`config.mk`:
```
export PLATFORM = ihp-sg13g2
export DESIGN_NAME = counter_forward_timer
export DESIGN_NICKNAME = d
export VERILOG_FILES = /design/src/rtl/counter_forward_timer.sv
export SDC_FILE = /design/constraint.sdc
export NUM_CORES = 1
export LEC_CHECK = 0
export ABC_AREA = 1
export BUFFER_PORTS_ARGS = -buffer_cell sg13g2_buf_2
export CORE_UTILIZATION = 30
export DETAILED_ROUTE_END_ITERATION = 6
export GPL_ROUTABILITY_DRIVEN = 0
export SYNTH_ARGS = -nofsm -noshare
export SYNTH_HDL_FRONTEND = slang
export SYNTH_SLANG_ARGS = --single-unit
```
`constraint.sdc`:
```
create_clock -name clk_i -period 1 [get_ports clk_i]
set_input_delay 0.1 -clock clk_i [delete_from_list [all_inputs] [get_ports clk_i]]
set_output_delay 0.1 -clock clk_i [all_outputs]
set_load 0.05 [all_outputs]
```
`src/rtl/counter_forward_timer.sv`:
```
// Programmable up-counting timer: counts from a loaded start value to a live limit,
// then stops or reloads, and reports each terminal count on a valid/ready event.
module counter_forward_timer #(
    parameter int WORD_WIDTH = 8
) (
    input  logic                  clk_i,
    input  logic                  arst_ni,
    input  logic                  load_i,
    input  logic [WORD_WIDTH-1:0] data_i,
    input  logic [WORD_WIDTH-1:0] limit_i,
    input  logic                  start_i,
    input  logic                  stop_i,
    input  logic                  auto_reload_i,
    input  logic                  event_ready_i,
    output logic [WORD_WIDTH-1:0] data_o,
    output logic                  will_overflow_o,
    output logic                  event_valid_o,
    output logic                  overrun_o,
    output logic                  busy_o,
    output logic                  done_o
);

    typedef enum logic [1:0] {
        IDLE = 2'd0,
        RUN  = 2'd1,
        DONE = 2'd2
    } state_t;

    state_t                state;
    logic [WORD_WIDTH-1:0] count;
    logic [WORD_WIDTH-1:0] reload;
    logic                  event_valid;
    logic                  overrun;
    logic                  terminal;
    logic                  accept;

    // A terminal fires only while running and not being loaded or paused on this edge.
    always_comb begin
        terminal = 1'b0;
        if (!load_i && state == RUN && !stop_i && count == limit_i) begin
            terminal = 1'b1;
        end
    end

    assign accept = event_valid && event_ready_i;

    // NOTE: sequential state uses non-blocking assignments so every register sees
    // the pre-edge values of the others, regardless of statement order.
    always_ff @(posedge clk_i or negedge arst_ni) begin
        if (!arst_ni) begin
            state       <= IDLE;
            count       <= '0;
            reload      <= '0;
            event_valid <= 1'b0;
            overrun     <= 1'b0;
        end else begin
            if (load_i) begin
                state   <= IDLE;
                count   <= data_i;
                reload  <= data_i;
                overrun <= 1'b0;
            end else begin
                unique case (state)
                    IDLE: begin
                        if (!stop_i && start_i) begin
                            state <= RUN;
                        end
                    end
                    RUN: begin
                        if (stop_i) begin
                            state <= IDLE;
                        end else if (terminal) begin
                            if (auto_reload_i) begin
                                count <= reload;
                            end else begin
                                state <= DONE;
                            end
                        end else begin
                            count <= count + 1'b1;
                        end
                    end
                    DONE: begin
                        if (!stop_i && start_i) begin
                            state <= RUN;
                            count <= reload;
                        end
                    end
                    default: state <= IDLE;
                endcase
                // An unaccepted pending event absorbs the new terminal and flags overrun.
                if (terminal && event_valid && !event_ready_i) begin
                    overrun <= 1'b1;
                end
            end

            if (terminal) begin
                event_valid <= 1'b1;
            end else if (accept) begin
                event_valid <= 1'b0;
            end
        end
    end

    assign data_o          = count;
    assign will_overflow_o = (state == RUN) && (&count);
    assign event_valid_o   = event_valid;
    assign overrun_o       = overrun;
    assign busy_o          = (state == RUN);
    assign done_o          = (state == DONE);

endmodule

```
==> results.md, run 1 <==
* Max-fanout violation count at 0
* Grt ovf at 0
* Syn Area/Cell at 13.80 sq um
* Headroom to the max-slew limit at 91.74%
* Initial antenna violation count at 0
* Via-to-Cell Ratio at 5.105
* Setup violations, final at 11
* CTS tree: done
* Initial DRC count at 49
* Full die area at 14590 sq um
* CP required at 900 ps
* Leak at 261.3 nW
* RSZ-0062 raised after global routing: yes
* Final Skew at 2.091 ps
* Synth Flop Type: dfrbpq_1
* # diodes at 0
* Worst hold slack at 90.28 ps
* Cell taking the most area after synthesis: dfrbpq_1
* Worst-path clk slew at 40 ps
* Measured slew at the worst slew-check pin at 207.2 ps
* Port Buffer Count at 35
* Tot Pwr at 0.002145 W
* Hold_buf cts at 0
* Tot GR Track Use at 5.243%
* Syn Inst Count at 160
* Clock root buffer: buf_4
* Crit path max fanout at 4
* CP endpoint kind: primary output
* Top-area cell type share of the netlist area at 44.37%
* Largest cells by area after synthesis: dfrbpq_1 44%, nand2_1 9.2%, nand3_1 8.2%, xnor2_1 7.2%, o21ai_1 5.3%
* Routed WL at 5107 microns
* HP Class: in2reg
* Fmax at 863.6 MHz
* Core Rows at 22
* Filler Cell Count at 483
* Per-cell routed wire length at 20.59 microns
* Die height at 120.8 microns
* Post-route non-filler standard cell count at 248
* Placed insts at 231
* Synth Net Count at 183
* Placement Setup Slack at -142.7 ps
* Critical path arrival at 1060 ps
* Layout cell share with drive strength beyond 1 at 35.48%
* Min Clock Period, post-route at 1158 ps
* Commonest cells post-synth: 28 x nand2_1, 20 x dfrbpq_1, 20 x nand3_1
* Reg-to-reg critical path startpoint: data_o[2]
* Layout area overhead at 40.26%
* Mapped Area at 2208 sq um
* I/O pin total at 36
* Final ANT Viol Nets at 0
* #FFs+latches synth at 20
* Max Root-Sink Buffers at 2
* Max_cap viols at 0
* Vias in the first global route at 1401
* Hold Crit Depth at 3
* Final-report max-slew violation count at 0
* Launch point of the worst path: data_o[1]
* Outcome: finished with violations
* Die width at 120.8 microns
* Finished Core Util at 43.59%
* First-pass GRT wire length at 8352 microns
* Starting Density at 31.08%
* Failing checks: setup timing
* Hold_sp: data_i[1]
* DRC Markers at 0
* VDD IR max at 7.026 mV
* Final Hold Violating Endpoints at 0
* DP Wirelength at 4124 microns
* Startpoint types: register
* Tap Cells at 0
* H-tree Lvls at 2
* Final cycle utilization of the critical path at 115.8%
* Crit Path Class: reg2out
* Most common cell in the netlist: nand2_1
* Skew-Pair Late Insertion Delay at 190 ps
* Worst reg2reg path depth at 11
* Nets at 271
* Sequential cell area fraction in the yosys report at 44.37%
* Syn. warnings at 1
* Sink Count at 20
* Worst Setup Slack, final at -157.9 ps
* Number of library cell types mapped by synthesis at 22
* PD cells at 692.4 nW/um^2
* Num CTS Buffers at 5
* Largest net degree at the start of global routing at 9
* First drt pass iteration count at 4
* Core ar. at 7105 sq um
* Vias post-DR at 1266
==> through the flow <==
step | setup TNS, ps | area [sq um]
after floorplan | -1274 | 2246
after global routing | -2222 | 3097
after global placement | -813.2 | 2840
final | -971.8 | 3097
after CTS | -1139 | 3026
after detailed placement | -1083 | 2840
==> critical path: stages (launching register included) <==
cell      delay (ps)
dfrbpq_2         210
nand3_1          120
nor3_2           110
nand4_1          150
buf_2            120
nor2b_2           60
buf_8             90
==> power breakdown <==
group / switching, W / internal (W) / total (W)
combinational: 0.000312 / 0.000236 / 0.000548
sequential: 0.0000319 / 0.00118 / 0.00121
clock: 0.000181 / 0.000206 / 0.000387
total: 0.000524 / 0.00162 / 0.00214
==> sequential cells by signal, indices dropped and copies added (netlist names) <==
| register | flops |
|---|---|
| data_o | 8 |
| reload | 8 |
| state | 2 |
| event_valid_o | 1 |
| overrun_o | 1 |
==> routing by layer <==
| layer | GRT usage, % | routed length (microns) | vias to the layer above |
|---|---|---|---|
| Metal2 | 12.50 | 2698 | 540 |
| Metal4 | 0 | 82 | 0 |
| Metal1 | - | - | 704 |
| Metal5 | 0 | 0 | - |
| Metal3 | 8.868 | 2326 | 22 |
==> path summary, 6_finish.rpt <==
| path | slack, ps | endpoint |
|---|---|---|
| max | -160 | will_overflow_o |
| min | 90 | reload[1] |
| max reg2reg | -110 | data_o[5] |
| min reg2reg | 290 | overrun_o |
| max in group asynchronous | 660 | data_o[7] |
| min in group asynchronous | 130 | data_o[4] |
==> area by class of cell <==
class                      count  area (sq um)  share of cell area (%)
timing repair buffer          85         765.7                   24.72
multi-input combinational    117          1134                   36.61
clock buffer                   7         87.09                   2.812
sequential                    20         996.1                   32.16
inverter                      19         114.3                   3.691
==> repair_timing <==
action | in CTS | in global routing
endpoints found under the setup margin | 13 | 13
gates resized for setup | 11 | 8
setup buffers | 7 | 4
pin swaps | 11 | 13
==> cell usage in the layout (no fill, tap or decap) <==
master,Yosys,routed
a21o_1,1,1
a21oi_1,10,9
a21oi_2,0,1
and2_1,1,1
buf_1,1,37
buf_2,2,46
buf_4,1,5
buf_8,0,4
dfrbpq_1,20,11
dfrbpq_2,0,9
inv_1,17,17
inv_4,2,2
nand2_1,28,21
nand2_2,2,9
nand2b_1,4,4
nand2b_2,1,1
nand3_1,20,20
nand4_1,1,1
nor2_1,13,8
nor2_2,1,6
nor2b_1,9,6
nor2b_2,1,4
nor3_2,1,1
o21ai_1,13,13
xnor2_1,11,11
==> kinds of logic (layout without fill, tap and decap cells) <==
kind of cell	after synthesis	in the layout	synth area share (%)
AND/OR/NAND/NOR	82	82	31.39
AO/OA/AOI/OAI	24	24	10.02
buffers and inverters	23	111	6.984
flip-flops	20	20	44.37
XOR/XNOR	11	11	7.231
No activity file was read; power rests on OpenSTA's default activity.
==> inputs of run 2 (changes only) <==
CORE_ASPECT_RATIO = 0.75   (was unset)
GPL_ROUTABILITY_DRIVEN = 1   (was 0)
==> run 2 against run 1 <==
  * The run still ends with setup timing unresolved
  * Maximum frequency grew 2.2%
  * Sequential power is essentially flat
  * Non-clock buffer count shrank 4
  * Critical endpoint unchanged
==> results.md, run 2 (synthesis results as in run 1) <==
* Layout cell share with drive strength beyond 1 at 37.70%
* Critical-path cell list: buf_2 -> inv_1 -> nor3_2 -> nand4_1 -> buf_1 -> nor2b_2 -> buf_8
* PD cells at 692.8 nW/um^2
* CP bufs+invs at 4
* Setup violations, final at 11
* Post-route non-filler standard cell count at 244
* Via-to-Cell Ratio at 5.156
* Hold_buf cts at 0
* Launch point of the worst path: data_o[3]
* CP endpoint kind: primary output
* Reg-to-reg critical path startpoint: data_o[0]
* Tap Cells at 0
* Measured slew at the worst slew-check pin at 222.0 ps
* Core ar. at 7067 sq um
* DRC Markers at 0
* Initial DRC count at 72
* Clock root buffer: buf_4
* CP required at 900 ps
* Crit Path Class: reg2out
* Max Root-Sink Buffers at 2
* Final cycle utilization of the critical path at 113.3%
* # diodes at 0
* Worst Setup Slack, final at -133.0 ps
* Largest net degree at the start of global routing at 9
* Final-report max-slew violation count at 0
* Worst hold slack at 82.34 ps
* Outcome: finished with violations
* VDD IR max at 6.253 mV
* Commonest non-fill, non-tap cell in the layout: buf_2
* Tot GR Track Use at 5.196%
* Final TNS setup at -1065 ps
* Max-fanout violation count at 0
* Die width at 134.1 microns
* Num CTS Buffers at 5
* Grt ovf at 0
* Layout area overhead at 41.08%
* Worst-path clk slew at 40 ps
* Routed WL at 5238 microns
* Nets at 267
* Final Hold Violating Endpoints at 0
* Leak at 259.4 nW
* Placed insts at 227
* Starting Density at 31.25%
* Failing checks: setup timing
* Vias post-DR at 1258
* Max_cap viols at 0
* Slowest CP cell: dfrbpq_2
* Initial antenna violation count at 0
* Critical path arrival at 1030 ps
* HP Class: in2reg
* First-pass GRT wire length at 8409 microns
* CTS tree: done
* DP Wirelength at 4019 microns
* Final Skew at 4.290 ps
* Top Family by Delay on Critical Path: buffers and inverters
* Full die area at 14650 sq um
* Headroom to the max-slew limit at 91.15%
* I/O pin total at 36
* Most frequent cells in the layout: 39 x buf_2, 37 x buf_1, 25 x nand2_1
* Fmax at 882.6 MHz
* Final ANT Viol Nets at 0
* Gpl congestion at 0.4585
* Delay of the slowest critical-path stage at 200 ps
* First drt pass iteration count at 4
* Startpoint types: register
* Hold_sp: data_i[2]
* Skew-Pair Late Insertion Delay at 190 ps
* Crit path max fanout at 3
* Placement Setup Slack at -125.1 ps
* Per-cell routed wire length at 21.47 microns
* Core Rows at 19
* Port Buffer Count at 35
* Vias in the first global route at 1427
* Min Clock Period, post-route at 1133 ps
* RSZ-0062 raised after global routing: yes
* H-tree Lvls at 2
* Sink Count at 20
* Die height at 109.3 microns
==> run 2: routing by layer <==
| metal | vias to the layer above | GRT usage, % | routed length, microns |
|---|---|---|---|
| Metal5 | - | 0 | 0 |
| Metal4 | 0 | 0.2201 | 131 |
| Metal3 | 27 | 9.540 | 2531 |
| Metal2 | 537 | 11.16 | 2575 |
| Metal1 | 694 | - | - |
==> run 2: area by class of cell <==
class / instances / area, sq um
clock buffer: 7 / 87.09
sequential: 20 / 996.1
multi-input combinational: 117 / 1172
timing repair buffer: 81 / 745.7
fill: 468 / 3952
inverter: 19 / 114.3
==> run 2: path summary, 6_finish.rpt <==
check | endpoint | slack [ps] | depth (start not counted)
worst max-delay path | will_overflow_o | -130 | 7
min in group asynchronous | data_o[5] | 130 | 1
worst min-delay path | reload[2] | 80 | 3
worst min register to register | reload[2] | 290 | 2
worst max register to register | data_o[2] | -120 | 10
max in group asynchronous | reload[5] | 580 | 2
==> run 2: stage by stage <==
stage               util [%]  area (sq um)  power (W)
floorplan                  -          2246   0.001538
global placement       40.00          2827   0.001723
detailed placement     40.00          2827   0.001728
CTS                    43.36          3065   0.002145
global route           44.08          3115   0.002269
finish                 44.08          3115   0.002158
==> run 2: what timing repair did <==
| item | 4_1_cts | 5_1_grt |
|---|---|---|
| gates resized for setup | 14 | 13 |
| setup buffers | 13 | 2 |
| pin swaps | 12 | 10 |
| endpoints found under the setup margin | 9 | 13 |
==> run 2: power breakdown <==
part,total (W),internal (W),switching [W]
Clock,0.000396,0.000206,0.000189
Sequential,0.00121,0.00118,0.0000303
Combinational,0.000555,0.000231,0.000323
Total,0.00216,0.00162,0.000543
==> run 2: worst register-to-register path, stage delays in order, from the launching register on <==
cell and delay [ps]:
dfrbpq_2 200, buf_8 70, xnor2_1 80, nand2_1 70
nor2_2 80, nand3_1 80, buf_4 100, buf_4 80
nand3_1 40, nand3_1 110, a21oi_2 90
==> inputs of run 3 (changes only) <==
CTS_BUF_LIST = sg13g2_buf_4 sg13g2_buf_8   (was unset)
clock period = 1.4 ns   (was 1 ns; I/O delays follow)
==> run 3 against run 2 <==
  * Power down 33%
  * Clock power shrank 33%
  * Worst hold slack better by 40 ps
  * Count of clock-buffer cells in the layout down 2
  * The flow now finishes without violations
  * Critical path depth decreased by 2
  * Largest power group unchanged
  * Largest cell class unchanged
  * Global-route usage decreased by 0.41 points
  * Via count down 8.3%
==> results.md, run 3 (synthesis results as in run 1) <==
* Outcome: finished, final reports clean
* Tap Cells at 0
* Layout cell share with drive strength beyond 1 at 25.36%
* Delay of the slowest critical-path stage at 240 ps
* Final TNS setup at 0 ps
* Vias post-DR at 1153
* Critical path arrival at 1150 ps
* CP required at 1260 ps
* Max-fanout violation count at 0
* DR WL Metal3 at 2463 microns
* Full die area at 14650 sq um
* PD cells at 545.8 nW/um^2
* Startpoint types: register
* Final Skew at 4.573 ps
* Vias in the first global route at 1218
* Setup violations, final at 0
* Gpl congestion at 0.4751
* Top Family by Delay on Critical Path: simple AND/OR/NAND/NOR gates
* H-tree Lvls at 2
* Per-cell routed wire length at 23.16 microns
* Tot GR Track Use at 4.789%
* Clock root buffer: buf_4
* Routed WL at 4841 microns
* Measured slew at the worst slew-check pin at 245.5 ps
* Most frequent cells in the layout: 36 x buf_2, 28 x nand2_1, 20 x nand3_1
* Layout area overhead at 20.62%
* Headroom to the max-slew limit at 90.21%
* # diodes at 0
* Largest net degree at the start of global routing at 9
* VDD IR max at 7.006 mV
* Crit Path Class: reg2out
* Sink Count at 20
* Die width at 134.1 microns
* Hold_sp: data_i[2]
* Hold Crit Depth at 3
* I/O pin total at 36
* Initial DRC count at 56
* Final cycle utilization of the critical path at 91.81%
* CP bufs+invs at 1
* HP Class: in2reg
* Max_cap viols at 0
* Skew-Pair Late Insertion Delay at 190 ps
* Core ar. at 7067 sq um
* Critical-path cell list: nand3_1 -> nor3_2 -> nand4_1 -> nor2b_2 -> buf_2
* First drt pass iteration count at 4
* Initial antenna violation count at 0
* Metal4 wire length at 35 microns
* Min Clock Period, post-route at 1285 ps
* Tot Pwr at 0.001454 W
* Core Rows at 19
* CP endpoint kind: primary output
* Fmax at 778.0 MHz
* Worst path depth at 5
* Reg-to-reg critical path startpoint: data_o[6]
* Die height at 109.3 microns
* Worst-path clk slew at 40 ps
* Via-to-Cell Ratio at 5.517
* DRC Markers at 0
* Max Root-Sink Buffers at 2
* WL Metal2 at 2343 microns
* Nets at 234
* CTS tree: done
* First-pass GRT wire length at 7624 microns
* DP Wirelength at 3810 microns
* Commonest non-fill, non-tap cell in the layout: buf_2
* Crit path max fanout at 7
* RSZ-0062 raised after global routing: no
* Final-report max-slew violation count at 0
* Leak at 283.1 nW
* Starting Density at 31.25%
* Worst reg2reg path depth at 10
* Num CTS Buffers at 5
* Final Hold Violating Endpoints at 0
* Slowest CP cell: dfrbpq_2
* Final ANT Viol Nets at 0
* Port Buffer Count at 35
* Grt ovf at 0
* Launch point of the worst path: data_o[0]
* Hold_buf cts at 0
run 3: cell count changes in the layout (fill, tap and decap cells not counted), sizes merged:
cell / before / now
buf: 88 / 53
run 3: routing by layer:
metal,track usage (%),part of all wire [%],vias to the layer above
Metal5,0,0,-
Metal4,0,0.72,0
Metal3,8.488,51,12
Metal2,10.88,48,515
Metal1,-,-,626
run 3: area by class of cell:
| class | count | area (sq um) |
|---|---|---|
| repair buffers | 48 | 413.7 |
| multi-input cells | 117 | 1078 |
| inverters | 19 | 114.3 |
| fillers | 486 | 4404 |
| flip-flops and latches | 20 | 985.2 |
| clock buffers | 5 | 72.58 |
run 3: repair_timing:
action,CTS,global route
setup buffers,0,4
resized for setup,0,3
endpoints found under the setup margin,0,5
hold endpoints to repair,0,0
run 3: stage by stage:
stage	worst slack (ps)	cell area, sq um	utilization, %	std cells	hold slack, ps
2_1_floorplan	99.20	2212	-	160	237.0
3_3_place_gp	153.0	2556	36.17	200	283.5
3_5_place_dp	114.8	2556	36.17	200	287.0
4_1_cts	36.14	2629	37.20	205	116.8
5_1_grt	7.922	2664	37.69	209	116.2
6_report	114.6	2664	37.69	209	122.6
run 3: report_power, final:
part	internal, W	switching, W
sequential	0.000835	0.0000388
combinational	0.000126	0.000187
clock	0.000131	0.000135
total	0.00109	0.000361
run 3: worst paths after layout:
| path | to | slack (ps) |
|---|---|---|
| max | will_overflow_o | 110 |
| min | reload[2] | 120 |
| max reg2reg | data_o[7] | 140 |
| min reg2reg | reload[2] | 300 |
| max in group asynchronous | event_valid_o | 900 |
| min in group asynchronous | reload[7] | 180 |
run 3: worst min-delay path: stages:
cell	delay, ps
buf_2	60
nand2_1	40
o21ai_1	40
